===== config.mk =====
export PLATFORM = ihp-sg13g2
export DESIGN_NAME = mul_result_rx
export DESIGN_NICKNAME = d
export VERILOG_FILES = /design/src/rtl/calc_pkg.sv /design/src/rtl/mul_result_rx.sv
export SDC_FILE = /design/constraint.sdc
export NUM_CORES = 1
export LEC_CHECK = 0
export ABC_AREA = 1
export BUFFER_PORTS_ARGS = -buffer_cell sg13g2_buf_2
export CORE_UTILIZATION = 46
export CTS_CLUSTER_SIZE = 8
export DETAILED_ROUTE_END_ITERATION = 6
export PLACE_DENSITY = 0.76
export SYNTH_ARGS = -nofsm -noshare
export SYNTH_HDL_FRONTEND = slang
export SYNTH_SLANG_ARGS = --single-unit

===== constraint.sdc =====
create_clock -name clk -period 1.25 [get_ports clk]
set_clock_uncertainty 0.15 [all_clocks]
set_input_delay 0.0625 -clock clk [delete_from_list [all_inputs] [get_ports clk]]
set_output_delay 0.0625 -clock clk [all_outputs]
set_load 0.01 [all_outputs]

===== src/rtl/calc_pkg.sv =====
// Shared constants and state encoding for the calc multiplier datapath.
package calc_pkg;

  localparam int RAH_PACKET_WIDTH_DFLT = 48;
  localparam int RESULT_WIDTH_DFLT     = 2 * RAH_PACKET_WIDTH_DFLT;
  localparam int STATE_W               = 3;

  typedef enum logic [STATE_W-1:0] {
    RX_IDLE     = 3'd0,
    RX_WAIT_HI  = 3'd1,
    RX_FETCH_LO = 3'd2,
    RX_WAIT_LO  = 3'd3,
    RX_HOLD     = 3'd4
  } rx_state_e;

endpackage


===== src/rtl/mul_result_rx.sv =====
// Drains the multiplier result FIFO and rebuilds {upper, lower} products.
// Optional result_count output when MUL_RX_COUNT_EN is defined.
module mul_result_rx
  import calc_pkg::*;
#(
  parameter int RAH_PACKET_WIDTH = RAH_PACKET_WIDTH_DFLT,
  parameter int FIFO_RD_LATENCY  = 1
) (
  input  logic                          clk,
  input  logic                          rst_n,
  input  logic [RAH_PACKET_WIDTH-1:0]   fifo_dout,
  input  logic                          fifo_empty,
  output logic                          fifo_rden,
  output logic [2*RAH_PACKET_WIDTH-1:0] result,
  output logic                          result_valid,
  input  logic                          result_ready
`ifdef MUL_RX_COUNT_EN
  ,
  output logic [15:0]                   result_count
`endif
);

  localparam int         PW  = RAH_PACKET_WIDTH;
  localparam int         RW  = 2 * RAH_PACKET_WIDTH;
  localparam logic [1:0] LAT = 2'(FIFO_RD_LATENCY);

  rx_state_e         state_q, state_d;
  logic [1:0]        cnt_q, cnt_d;
  logic [PW-1:0]     hi_q, hi_d;
  logic [RW-1:0]     res_q, res_d;
  logic              valid_q, valid_d;
  logic              rden;

  always_comb begin
    state_d = state_q;
    cnt_d   = cnt_q;
    hi_d    = hi_q;
    res_d   = res_q;
    valid_d = valid_q;
    rden    = 1'b0;
    unique case (state_q)
      RX_IDLE: begin
        if (!fifo_empty) begin
          rden    = 1'b1;
          cnt_d   = 2'd1;
          state_d = RX_WAIT_HI;
        end
      end
      RX_WAIT_HI: begin
        if (cnt_q == LAT) begin
          hi_d    = fifo_dout;
          cnt_d   = 2'd0;
          state_d = RX_FETCH_LO;
        end else begin
          cnt_d = cnt_q + 2'd1;
        end
      end
      RX_FETCH_LO: begin
        if (!fifo_empty) begin
          rden    = 1'b1;
          cnt_d   = 2'd1;
          state_d = RX_WAIT_LO;
        end
      end
      RX_WAIT_LO: begin
        if (cnt_q == LAT) begin
          res_d   = {hi_q, fifo_dout};
          valid_d = 1'b1;
          cnt_d   = 2'd0;
          state_d = RX_HOLD;
        end else begin
          cnt_d = cnt_q + 2'd1;
        end
      end
      RX_HOLD: begin
        if (result_ready) begin
          valid_d = 1'b0;
          state_d = RX_IDLE;
        end
      end
      default: state_d = RX_IDLE;
    endcase
  end

  always_ff @(posedge clk or negedge rst_n) begin
    if (!rst_n) begin
      state_q <= RX_IDLE;
      cnt_q   <= 2'd0;
      hi_q    <= '0;
      res_q   <= '0;
      valid_q <= 1'b0;
    end else begin
      state_q <= state_d;
      cnt_q   <= cnt_d;
      hi_q    <= hi_d;
      res_q   <= res_d;
      valid_q <= valid_d;
    end
  end

  // Read strobe is decoded from state so it lands in the same cycle
  // the FIFO is seen non-empty; held low while reset is asserted.
  assign fifo_rden    = rden & rst_n;
  assign result       = res_q;
  assign result_valid = valid_q;

`ifdef MUL_RX_COUNT_EN
  logic [15:0] count_q, count_d;

  always_comb begin
    count_d = count_q;
    if (valid_q && result_ready && (count_q != 16'hFFFF)) begin
      count_d = count_q + 16'd1;
    end
  end

  always_ff @(posedge clk or negedge rst_n) begin
    if (!rst_n) begin
      count_q <= 16'd0;
    end else begin
      count_q <= count_d;
    end
  end

  assign result_count = count_q;
`endif

endmodule


# Word level (Yosys, flattened, before mapping)
# Index checks and enable logic that the tools add are counted.
# op_classes
bitwise_logic	1
mux	14
n_reduce_logical	10
eq_ne	11
n_addsub	1
# ops
cell	n
3-bit 2-to-1 mux	5
3-bit one-hot mux with 5 select lines	1
2-bit != test, second input constant	6
3-bit by 2-bit equality test with 1-bit output, second input constant	2
2-bit AND reduction	3
5-bit AND reduction	1
1-bit 2-to-1 mux	4
2-bit 2-to-1 mux	2
2-bit one-hot mux with 2 select lines	1
2-bit nonzero test	2
2-bit OR reduction	2
3-bit by 1-bit equality test with 1-bit output, second input constant	1
3-bit equality test, second input constant	1
3-bit logical NOT	1
3-bit AND reduction	1
2-bit by 1-bit adder with 2-bit output, second input constant	1
2-bit by 1-bit equality test with 1-bit output, second input constant	1
1-bit one-hot mux with 2 select lines	1
1-bit bitwise AND	1
# totals
reg_bits	150
wordCells	42
inputBits	52
output_inout_bits	98

# Logic depth before layout (Yosys ltp)
# Gate-level depths: netlist of the first run.
# depth
depth_word	4
mapped_depth	8
ltp_nobuf	7

# Worst setup path before layout of the first run
# Ideal clock, no wire load.
# synth_timing
path_type	flip-flop to flip-flop
from	register state_q[0]
to	register hi_q[0]
synth_period_minus_slack_ns	1.003
slack_ns	0.247
n_path_buf	3
setup_time_ns	0.127
stages_incl_launch_ff	8
t_arrival_ns	0.726
required_ns	0.973
path_cell_list	dfrbpq_1 > inv_1 > nor2_2 > nand3_1 > buf_2 > buf_4 > buf_4 > o21ai_1
# synth_between
elab_chain_len	2
# synth_lines
item	line_no	rtl
start, declared	mul_result_rx.sv:27	rx_state_e state_q, state_d;
start signal, assigned	mul_result_rx.sv:93	state_q <= state_d;
3-bit by 1-bit equality test with 1-bit output	mul_result_rx.sv:41	unique case (state_q)
2-bit AND reduction (no line)	-	
end signal, assigned	mul_result_rx.sv:95	hi_q <= hi_d;
end, declared	mul_result_rx.sv:29	logic [PW-1:0] hi_q, hi_d;
# Every way passes these cells.
# A chain may end at the register's enable or synchronous reset.

# Worst setup path in the final report of the first run
# layout_timing
from	register cnt_q[0]
to	register res_q[18] (netlist: result[18])
# layout_between
elab_chain_len	2
# layout_lines
item	line_no	rtl
start, declared	mul_result_rx.sv:28	logic [1:0] cnt_q, cnt_d;
start signal, assigned	mul_result_rx.sv:94	cnt_q <= cnt_d;
2-bit by 1-bit equality test with 1-bit output	mul_result_rx.sv:66	if (cnt_q == LAT) begin
2-bit AND reduction (no line)	-	
end signal, assigned	mul_result_rx.sv:96	res_q <= res_d;
end, declared	mul_result_rx.sv:30	logic [RW-1:0] res_q, res_d;
# Every way passes these cells.

==> impl_metrics.py, run 1 <==
metrics = {
    "drt": {
        "drt_pre_antenna_iters": 4,
        "post-route-drc-count": 0,
        "wl_metal4_um": 266,
        "via_count": 4810,
        "dr.first_iter.drc_count": 279,
        "wl_per_cell_um": 22.8,
        "ant_nets": 0,
        "metal2Wirelength_um": 12100,
        "routed-wl-metal3_um": 8730,
        "vias_per_cell": 5.19,
        "wl_um": 21100,
    },
    "synthesis": {
        "yosysTopAreaCellShare_pct": 67.3,
        "synth_area_sq_um": 10900,
        "synth_common_cells": "153 x nand2_1, 150 x dfrbpq_1, 147 x o21ai_1, 102 x inv_1, 22 x buf_4",
        "synth_cells": 600,
        "ys_seq_area_share_pct": 67.3,
        "synth_compound_area_share_pct": 12.3,
        "yosys.area_share.simple_pct": 11.3,
        "synth_area_leaders": "dfrbpq_1 67%, o21ai_1 12%, nand2_1 10%",
        "avgSynthCellArea_sq_um": 18.2,
        "synth_fp_nets": 652,
        "synth_comb_area_leader": "compound AO/OA/AOI/OAI gates",
        "synth_mux_area_share_pct": 0,
        "synth_most_common_cell": "nand2_1",
        "ys_seq_elements": 150,
        "synth_ff_type": "dfrbpq_1",
        "synth_xor_area_share_pct": 0,
        "yosysTopAreaCell": "dfrbpq_1",
        "yosysWarningCount": 1,
        "ys_types": 15,
    },
    "sta": {
        "finalMaxSlewViolations": 0,
        "setup_violations": 0,
        "period_needed_ns": 1.21,
        "worst_pin_slew_ns": 0.237,
        "finalHoldViolCount": 0,
        "setup_tns_ns": 0,
        "slew_headroom_pct": 90.5,
        "drv_fanout": 1,
        "min_period_over_period_pct": 96.7,
        "hold_ws_ns": 0.0666,
        "max_clock_freq_ghz": 0.828,
        "rsz0062_at_grt": "yes",
    },
    "power_and_ir_drop": {
        "p_seq_share_pct": 50.8,
        "p_clk_share_pct": 26.9,
        "p_leak_nw": 633,
        "switching_share_pct": 23.2,
        "intPower_w": 0.0156,
        "power_frac_comb_pct": 22.3,
        "peakVddDrop_v": 0.0276,
        "p_sw_w": 0.00470,
        "p_total_w": 0.0203,
        "power-per-cell-area_nw_per_um2": 1310,
    },
    "setup_path": {
        "crit_fanout": 8,
        "crit_path_end_kind": "register",
        "start_kind": "register",
        "worstPathRequired_ns": 1.33,
        "crit_type": "reg -> reg",
        "cp.arrival_ns": 1.29,
    },
    "floorplanning": {
        "start_util_pct": 47.0,
        "pin_count": 150,
        "taps": 0,
        "die_area_sq_um": 35700,
        "row_count": 40,
        "dieHeight_um": 189,
        "core_area_sq_um": 23200,
        "die_w_um": 189,
    },
    "placement": {
        "placed_area_sq_um": 12700,
        "io_buffers": 149,
        "place_congestion": 0.553,
        "hpwl_um": 14900,
    },
    "global_routing": {
        "grt.total_usage_pct": 7.86,
        "grt_start_max_net_pins": 17,
        "grt_pass1_wl_um": 32500,
        "antenna_found_initial": 0,
        "gr-total-overflow": 0,
        "grt_pass1_vias": 4986,
    },
    "final_layout": {
        "syn_to_final_growth_pct": 42.2,
        "design_area_sq_um": 15500,
        "layout-drive-gt1-share_pct": 27.6,
        "final_net_count": 971,
        "n_antenna_cell": 0,
    },
    "clock_network": {
        "cts_tree": "built",
        "root_buffer": "buf_8",
        "h-tree-depth": 5,
        "cts_buffers": 49,
        "clock-sinks": 150,
        "clk-insertion-delay-late_ns": 0.37,
        "cts_buffer_depth": 3,
        "clk_pin_slew_ns": 0.03,
    },
    "hold_path": {
        "hold_path.class": "in -> reg",
    },
    "status": {
        "status": "finished with violations",
        "violations": "fanout limit",
    },
    "flow_run": {
        "drv_cap": 0,
    },
}
-- cell usage in the layout, fill, tap and decap left out --
cell type	count
buf_8	48
nand3_1	3
dfrbpq_1	148
buf_2	167
nor2b_1	2
nor2_2	3
nand2_1	150
dfrbpq_2	2
nand2_2	3
dlygate4sd3_1	51
buf_16	21
o21ai_1	147
buf_1	52
inv_2	1
buf_4	11
nor2_1	3
nand2b_1	1
nor3_1	2
inv_1	111
a22oi_1	1
-- through the flow --
step / utilization [%] / instances / setup WS, ns
global placement: 54.5 / 805 / 0.0187
global route: 66.9 / 927 / -0.0481
floorplan: - / 600 / 0.247
detailed placement: 54.6 / 807 / -0.0948
CTS: 65.1 / 921 / 0.00440
finish: 66.9 / 927 / 0.0418
-- cell families after synthesis --
| kind of cell | count (synthesis) |
|---|---|
| AOI/OAI and AO/OA | 148 |
| DFF | 150 |
| buffers and inverters | 135 |
| and+or+nand+nor | 167 |
-- layout make-up --
| class | count | area, sq um |
|---|---|---|
| clock buffer | 49 | 1500 |
| clock inverter | 10 | 54.4 |
| fill | 1033 | 7700 |
| inverter | 102 | 557 |
| multi-input combinational | 315 | 2590 |
| sequential | 150 | 7350 |
| timing repair buffer | 301 | 3470 |
-- worst max-delay path, cell delays in order (launching register included) --
cell and delay [ns]:
dfrbpq_2 0.19, inv_2 0.03, nor2_2 0.08, nand3_1 0.15, buf_2 0.13, buf_16 0.09
buf_16 0.08, buf_2 0.09, o21ai_1 0.09
-- final timing paths --
path                       slack [ns]    startpoint           end  depth (start not counted)
setup / recovery                 0.04      cnt_q[0]    result[18]                          8
hold / removal                   0.07  result_ready  result_valid                          3
setup reg to reg                 0.04      cnt_q[0]    result[18]                          8
hold reg to reg                  0.13    result[83]    result[83]                          2
max in group asynchronous        0.24         rst_n       hi_q[0]                          5
min in group asynchronous        0.29         rst_n    result[45]                          3
-- flip-flops by register name, summed over array words and instances, names as in the netlist --
name / flops
cnt_q: 2
hi_q: 48
result: 96
result_valid: 1
state_q: 3
-- power by group through the flow --
stage	sequential (W)	clock (W)	combinational, W
after floorplan	0.0104	0	0.00200
after global routing	0.0105	0.00575	0.00505
after CTS	0.0103	0.00551	0.00418
after detailed placement	0.0103	0	0.00401
final	0.0103	0.00545	0.00452
after global placement	0.0103	0	0.00389
-- layer usage --
layer | share of wire, % | track usage (%) | up-vias
Metal5 | 0 | 0 | -
Metal1 | - | - | 2649
Metal2 | 57 | 20.4 | 2110
Metal3 | 41 | 12.0 | 51
Metal4 | 1.3 | 0 | 0
-- what timing repair did --
item,CTS,global route
gates resized for setup,2,45
endpoints found under the hold margin,120,0
endpoints found under the setup margin,13,102
hold buffers,51,0
pin swaps,3,13
setup buffers,4,6
(Power assumes the default switching activity.)
==> run 2, diff against run 1 <==
--- a/config.mk
+++ b/config.mk
@@ -5,7 +5,6 @@
 export SDC_FILE = /design/constraint.sdc
 export NUM_CORES = 1
 export LEC_CHECK = 0
-export ABC_AREA = 1
 export BUFFER_PORTS_ARGS = -buffer_cell sg13g2_buf_2
 export CORE_UTILIZATION = 46
 export CTS_CLUSTER_SIZE = 8
==> run 2 against run 1 <==
The flow finishes with violations (fanout limit, setup timing). Via count shrank 23%. Sequential power grew 4%. Clock power is essentially flat. First-iteration DRC count shrank 46%. Worst hold slack gained 0.0058 ns. Wire length shrank 4.5%. Count of clock-buffer cells in the layout is the same. Fmax shrank 5.1%. Largest cell class unchanged. Largest power group unchanged.
==> impl_metrics.py, run 2 <==
metrics = {
    "status": {
        "status": "finished with violations",
        "violations": "fanout limit, setup timing",
    },
    "global_routing": {
        "grt_start_max_net_pins": 17,
        "antenna_found_initial": 0,
        "grt_pass1_wl_um": 30600,
        "grt.total_usage_pct": 7.79,
        "grt_pass1_vias": 4232,
        "gr-total-overflow": 0,
    },
    "sta": {
        "slew_headroom_pct": 91.4,
        "worst_pin_slew_ns": 0.216,
        "period_needed_ns": 1.27,
        "hold_ws_ns": 0.0724,
        "finalHoldViolCount": 0,
        "finalMaxSlewViolations": 0,
        "rsz0062_at_grt": "yes",
        "setup_tns_ns": -0.104,
        "setup_violations": 13,
        "min_period_over_period_pct": 102,
        "layout_setup_ws_ns": -0.0226,
        "max_clock_freq_ghz": 0.786,
        "drv_fanout": 1,
    },
    "synthesis": {
        "yosysTopAreaCellShare_pct": 70.5,
        "ys_seq_area_share_pct": 70.5,
        "synth_common_cells": "150 x dfrbpq_1, 144 x mux2_1, 9 x buf_2, 6 x inv_1, 4 x a21oi_1",
        "synth_cells": 338,
        "yosysWarningCount": 1,
        "synth_ff_type": "dfrbpq_1",
        "yosysTopAreaCell": "dfrbpq_1",
        "synth_area_leaders": "dfrbpq_1 71%, mux2_1 25%, buf_2 0.78%",
        "ys_seq_elements": 150,
        "synth_area_sq_um": 10400,
        "synth_fp_nets": 390,
        "synth_most_common_cell": "dfrbpq_1",
        "avgSynthCellArea_sq_um": 30.8,
        "ys_types": 20,
    },
    "final_layout": {
        "final_net_count": 698,
        "final_cell_mix": "160 x buf_2, 148 x dfrbpq_1, 144 x mux2_1",
        "n_antenna_cell": 0,
        "syn_to_final_growth_pct": 43.2,
        "final_common_cell": "buf_2",
        "layout-drive-gt1-share_pct": 36.5,
        "final_util_pct": 67.4,
        "largest_reg_flops": 96,
    },
    "drt": {
        "dr.first_iter.drc_count": 152,
        "wl_metal4_um": 169,
        "wl_per_cell_um": 30.8,
        "routed.top_layer": "Metal4",
        "via_count": 3685,
        "wl_um": 20200,
        "ant_nets": 0,
        "drt_pre_antenna_iters": 4,
        "routed-wl-metal3_um": 9650,
        "vias_per_cell": 5.63,
        "post-route-drc-count": 0,
        "metal2Wirelength_um": 10300,
    },
    "setup_path": {
        "path_cells": "nand2_2, buf_8, or4_1, buf_8, buf_2, mux2_1",
        "start_kind": "register",
        "cp_top_family": "simple AND/OR/NAND/NOR gates",
        "cp.arrival_ns": 1.36,
        "path_buf_inv": 3,
        "crit_type": "reg -> reg",
        "crit_slowest_cell": "or4_1",
        "crit_fanout": 7,
        "cpPeakStageDelay_ns": 0.24,
        "crit_path_end_kind": "register",
        "cpMostUsedCell": "buf_8",
        "rrSetupSlack_ns": -0.02,
        "worstPathRequired_ns": 1.34,
    },
    "clock_network": {
        "clock-sinks": 150,
        "cts_buffer_depth": 3,
        "cts_buffers": 49,
        "root_buffer": "buf_8",
        "clk_pin_slew_ns": 0.03,
        "clk-insertion-delay-late_ns": 0.36,
        "cts_tree": "built",
        "h-tree-depth": 5,
    },
    "placement": {
        "io_buffers": 149,
        "place_congestion": 0.585,
        "hpwl_um": 14500,
    },
    "power_and_ir_drop": {
        "peakVddDrop_v": 0.00854,
        "power-per-cell-area_nw_per_um2": 1440,
        "p_leak_nw": 614,
    },
    "floorplanning": {
        "pin_count": 150,
        "die_w_um": 186,
        "start_util_pct": 47.0,
        "dieHeight_um": 186,
        "taps": 0,
        "core_area_sq_um": 22100,
        "die_area_sq_um": 34400,
        "row_count": 39,
    },
    "hold_path": {
        "hold_path.class": "in -> reg",
    },
    "flow_run": {
        "drv_cap": 0,
    },
}
## run 2: cell count changes after synthesis, moves of 3 or more
cell     change
buf_1        -3
inv_1       -96
buf_4       -20
mux2_1     +144
buf_2        +6
a21oi_1      +4
nand2_1    -153
o21ai_1    -145
## run 2: worst min-delay path: stages
cell and delay, ns:
dlygate4sd3_1 0.35, buf_2 0.08, a22oi_1 0.05
## run 2: worst paths after layout
kind,from,depth (start not counted),endpoint
setup / recovery,state_q[0],6,result[4]
hold / removal,result_ready,3,result_valid
setup reg to reg,state_q[0],6,result[4]
hold reg to reg,hi_q[20],1,result[68]
max in group asynchronous,rst_n,4,result_valid
min in group asynchronous,rst_n,3,hi_q[25]
## run 2: timing repair
| item | CTS | global route |
|---|---|---|
| hold buffers | 51 | 0 |
| gates resized for setup | 5 | 17 |
| hold endpoints to repair | 121 | 0 |
| setup buffers | 1 | 9 |
| pin swaps | 2 | 3 |
| setup endpoints to repair | 41 | 90 |
## run 2: cell families after synthesis
logic type	Yosys count	synth area share, %
compound gates	7	0.626
buf+inv	23	2.26
flops	150	70.5
mux	144	25.1
simple gates	14	1.51
## run 2: area by class of cell
cell class                      count  area (sq um)
Fill cell                         906          7230
Timing Repair Buffer              274          3130
Inverter                            6          32.7
Sequential cell                   150          7350
Clock buffer                       49          1500
Clock inverter                     10          54.4
Multi-Input combinational cell    165          2850
## run 2: through the flow
stage / setup WS (ns) / instances / power [W] / area (sq um)
after detailed placement: -0.0271 / 534 / 0.0158 / 12300
after floorplan: 0.0328 / 338 / 0.0134 / 10400
after CTS: 0.00546 / 645 / 0.0214 / 14700
final: -0.0226 / 654 / 0.0215 / 14900
after global placement: 0.00741 / 534 / 0.0156 / 12300
after global routing: -0.0933 / 654 / 0.0224 / 14900
## run 2: power breakdown
part	internal, W	switching, W
clock network	0.00381	0.00164
registers	0.00987	0.000849
logic	0.00336	0.00194
## run 2: metal layers
metal	track usage, %	vias up
Metal1	-	1960
Metal4	0.0521	0
Metal3	13.6	32
Metal5	0	-
Metal2	17.8	1693
==> run 3, diff against run 2 <==
==> constraint.sdc (replaced) <==
create_clock -name clk -period 1.2 [get_ports clk]
set_clock_uncertainty 0.15 [all_clocks]
set_input_delay 0.06 -clock clk [delete_from_list [all_inputs] [get_ports clk]]
set_output_delay 0.06 -clock clk [all_outputs]
set_load 0.01 [all_outputs]
==> run 3 against run 2 <==
The run ends with fanout limit unresolved. Count of clock-buffer cells in the layout unchanged. Worst hold slack lost 0.015 ns. Cell count increased by 0.31%. Power up 4.7%. Setup slack improved by 0.037 ns. Final area is 0.32% higher. Combinational power grew 5.3%. Utilization up 0.21 points. Clock power grew 5.1%. Wire length up 1.3%. Fmax grew 7.3%. Sequential share of layout area is 0.14 points lower.
==> impl_metrics.py, run 3 (synthesis results as in run 2) <==
metrics = {
    "sta": {
        "rsz0062_at_grt": "yes",
        "worst_pin_slew_ns": 0.229,
        "period_needed_ns": 1.19,
        "setup_violations": 0,
        "finalMaxSlewViolations": 0,
        "finalHoldViolCount": 0,
        "slew_headroom_pct": 90.9,
        "max_clock_freq_ghz": 0.843,
        "drv_fanout": 1,
        "hold_ws_ns": 0.0577,
        "min_period_over_period_pct": 98.8,
    },
    "power_and_ir_drop": {
        "p_sw_w": 0.00467,
        "intPower_w": 0.0178,
        "power_frac_comb_pct": 24.9,
        "p_seq_share_pct": 49.7,
        "p_clk_share_pct": 25.5,
        "peakVddDrop_v": 0.0209,
        "power-per-cell-area_nw_per_um2": 1500,
        "switching_share_pct": 20.8,
        "p_leak_nw": 611,
    },
    "setup_path": {
        "rr_endpoint": "result[42]",
        "cpMostUsedCell": "buf_8",
        "path_cells": "inv_1, nor4_2, buf_2, buf_8, buf_8, mux2_1",
        "crit_path_end_kind": "register",
        "cpPeakStageDelay_ns": 0.20,
        "crit_fanout": 7,
        "worstPathRequired_ns": 1.30,
        "cp.arrival_ns": 1.29,
        "crit_slowest_cell": "nor4_2",
        "rrSetupSlack_ns": 0.01,
        "cp_top_family": "buffers and inverters",
        "r2r_cells": 6,
        "path_buf_inv": 4,
        "start_kind": "register",
        "rr_startpoint": "state_q[1]",
        "crit_type": "reg -> reg",
    },
    "drt": {
        "wl_per_cell_um": 31.1,
        "post-route-drc-count": 0,
        "via_count": 3702,
        "wl_um": 20400,
        "ant_nets": 0,
        "dr.first_iter.drc_count": 173,
        "drt_pre_antenna_iters": 4,
        "vias_per_cell": 5.64,
    },
    "flow_run": {
        "drv_cap": 0,
    },
    "floorplanning": {
        "pin_count": 150,
        "die_area_sq_um": 34400,
        "die_w_um": 186,
        "core_area_sq_um": 22100,
        "dieHeight_um": 186,
        "start_util_pct": 47.0,
        "taps": 0,
        "row_count": 39,
    },
    "global_routing": {
        "grt_start_max_net_pins": 17,
        "antenna_found_initial": 0,
        "grt_pass1_wl_um": 31300,
        "grt_pass1_vias": 4282,
        "gr-total-overflow": 0,
        "grt.total_usage_pct": 8.09,
    },
    "clock_network": {
        "clock-sinks": 150,
        "clk_pin_slew_ns": 0.03,
        "cts_buffer_depth": 3,
        "cts_tree": "built",
        "root_buffer": "buf_8",
        "cts_buffers": 49,
        "clk-insertion-delay-late_ns": 0.37,
        "h-tree-depth": 5,
    },
    "status": {
        "status": "finished with violations",
        "violations": "fanout limit",
    },
    "final_layout": {
        "n_fill_cell": 903,
        "layout-drive-gt1-share_pct": 37.3,
        "final_cell_mix": "161 x buf_2, 147 x dfrbpq_1, 144 x mux2_1",
        "n_antenna_cell": 0,
        "largest_reg_flops": 96,
        "multi_input_area_sq_um": 2850,
        "syn_to_final_growth_pct": 43.7,
        "final_net_count": 700,
        "fin_cells": 656,
        "final_common_cell": "buf_2",
        "seqCellArea_sq_um": 7350,
    },
    "hold_path": {
        "holdPathStages": 3,
        "min_to": "result_valid",
        "worst_hold_startpoint": "result_ready",
        "hold_path.class": "in -> reg",
    },
    "placement": {
        "placedCellCount": 539,
        "io_buffers": 149,
        "hpwl_um": 14200,
        "place_congestion": 0.569,
    },
}
==> run 3: changes by cell type in the layout (fill, tap and decap cells not counted), sizes merged <==
| cell | previous run | this run |
|---|---|---|
| buf | 272 | 274 |
==> run 3: final cells by class <==
type	instances	share of cell area [%]
Clock buffer	49	10.0
Clock inverter	10	0.364
Inverter	6	0.218
Multi-Input combinational cell	165	19.0
Sequential cell	150	49.1
Timing Repair Buffer	276	21.2
==> run 3: repair_timing <==
action                                 CTS  global route
hold buffers                            51             0
endpoints found under the hold margin  118             0
setup endpoints to repair               25            81
setup buffers                            0             7
resized for setup                        5            16
==> run 3: power groups by stage <==
stage	sequential [W]	combinational (W)	clock, W
2_1_floorplan	0.0113	0.00274	0
3_3_place_gp	0.0111	0.00516	0
3_5_place_dp	0.0112	0.00527	0
4_1_cts	0.0112	0.00541	0.00577
5_1_grt	0.0114	0.00600	0.00605
6_report	0.0112	0.00559	0.00573
==> run 3: tightest hold or removal path: cells and delay by family <==
kind                   cells  cell delay, ns
AOI/OAI and AO/OA          1            0.05
buffers and inverters      2            0.42
==> run 3: worst max-delay path by stage <==
| stage | startpoint | endpoint | cells past startpoint | slack (ns) |
|---|---|---|---|---|
| floorplan | state_q[0] | hi_q[41] | 5 | 0.01 |
| global placement | state_q[1] | result[81] | 5 | 0.02 |
| detailed placement | state_q[0] | result[74] | 5 | -0.0005 |
| CTS | state_q[1] | hi_q[43] | 5 | -0.009 |
| global route | state_q[0] | result[94] | 6 | -0.04 |
| finish | state_q[1] | result[42] | 6 | 0.01 |
==> run 3: per-stage QoR <==
| step | total power [W] | utilization [%] | setup TNS [ns] | setup WS [ns] | instance area [sq um] |
|---|---|---|---|---|---|
| floorplan | 0.0140 | - | 0 | 0.0107 | 10400 |
| global placement | 0.0163 | 55.9 | 0 | 0.0165 | 12400 |
| detailed placement | 0.0165 | 55.9 | -0.000470 | -0.000470 | 12400 |
| CTS | 0.0224 | 66.7 | -0.0199 | -0.00895 | 14800 |
| global route | 0.0234 | 67.6 | -0.962 | -0.0421 | 15000 |
| finish | 0.0225 | 67.6 | 0 | 0.0141 | 15000 |
==> run 3: per-layer routing <==
layer	up-vias	wire, um	track usage (%)
Metal5	-	0	0
Metal4	0	72	0
Metal3	23	9370	13.4
Metal2	1722	11000	19.6
Metal1	1957	-	-
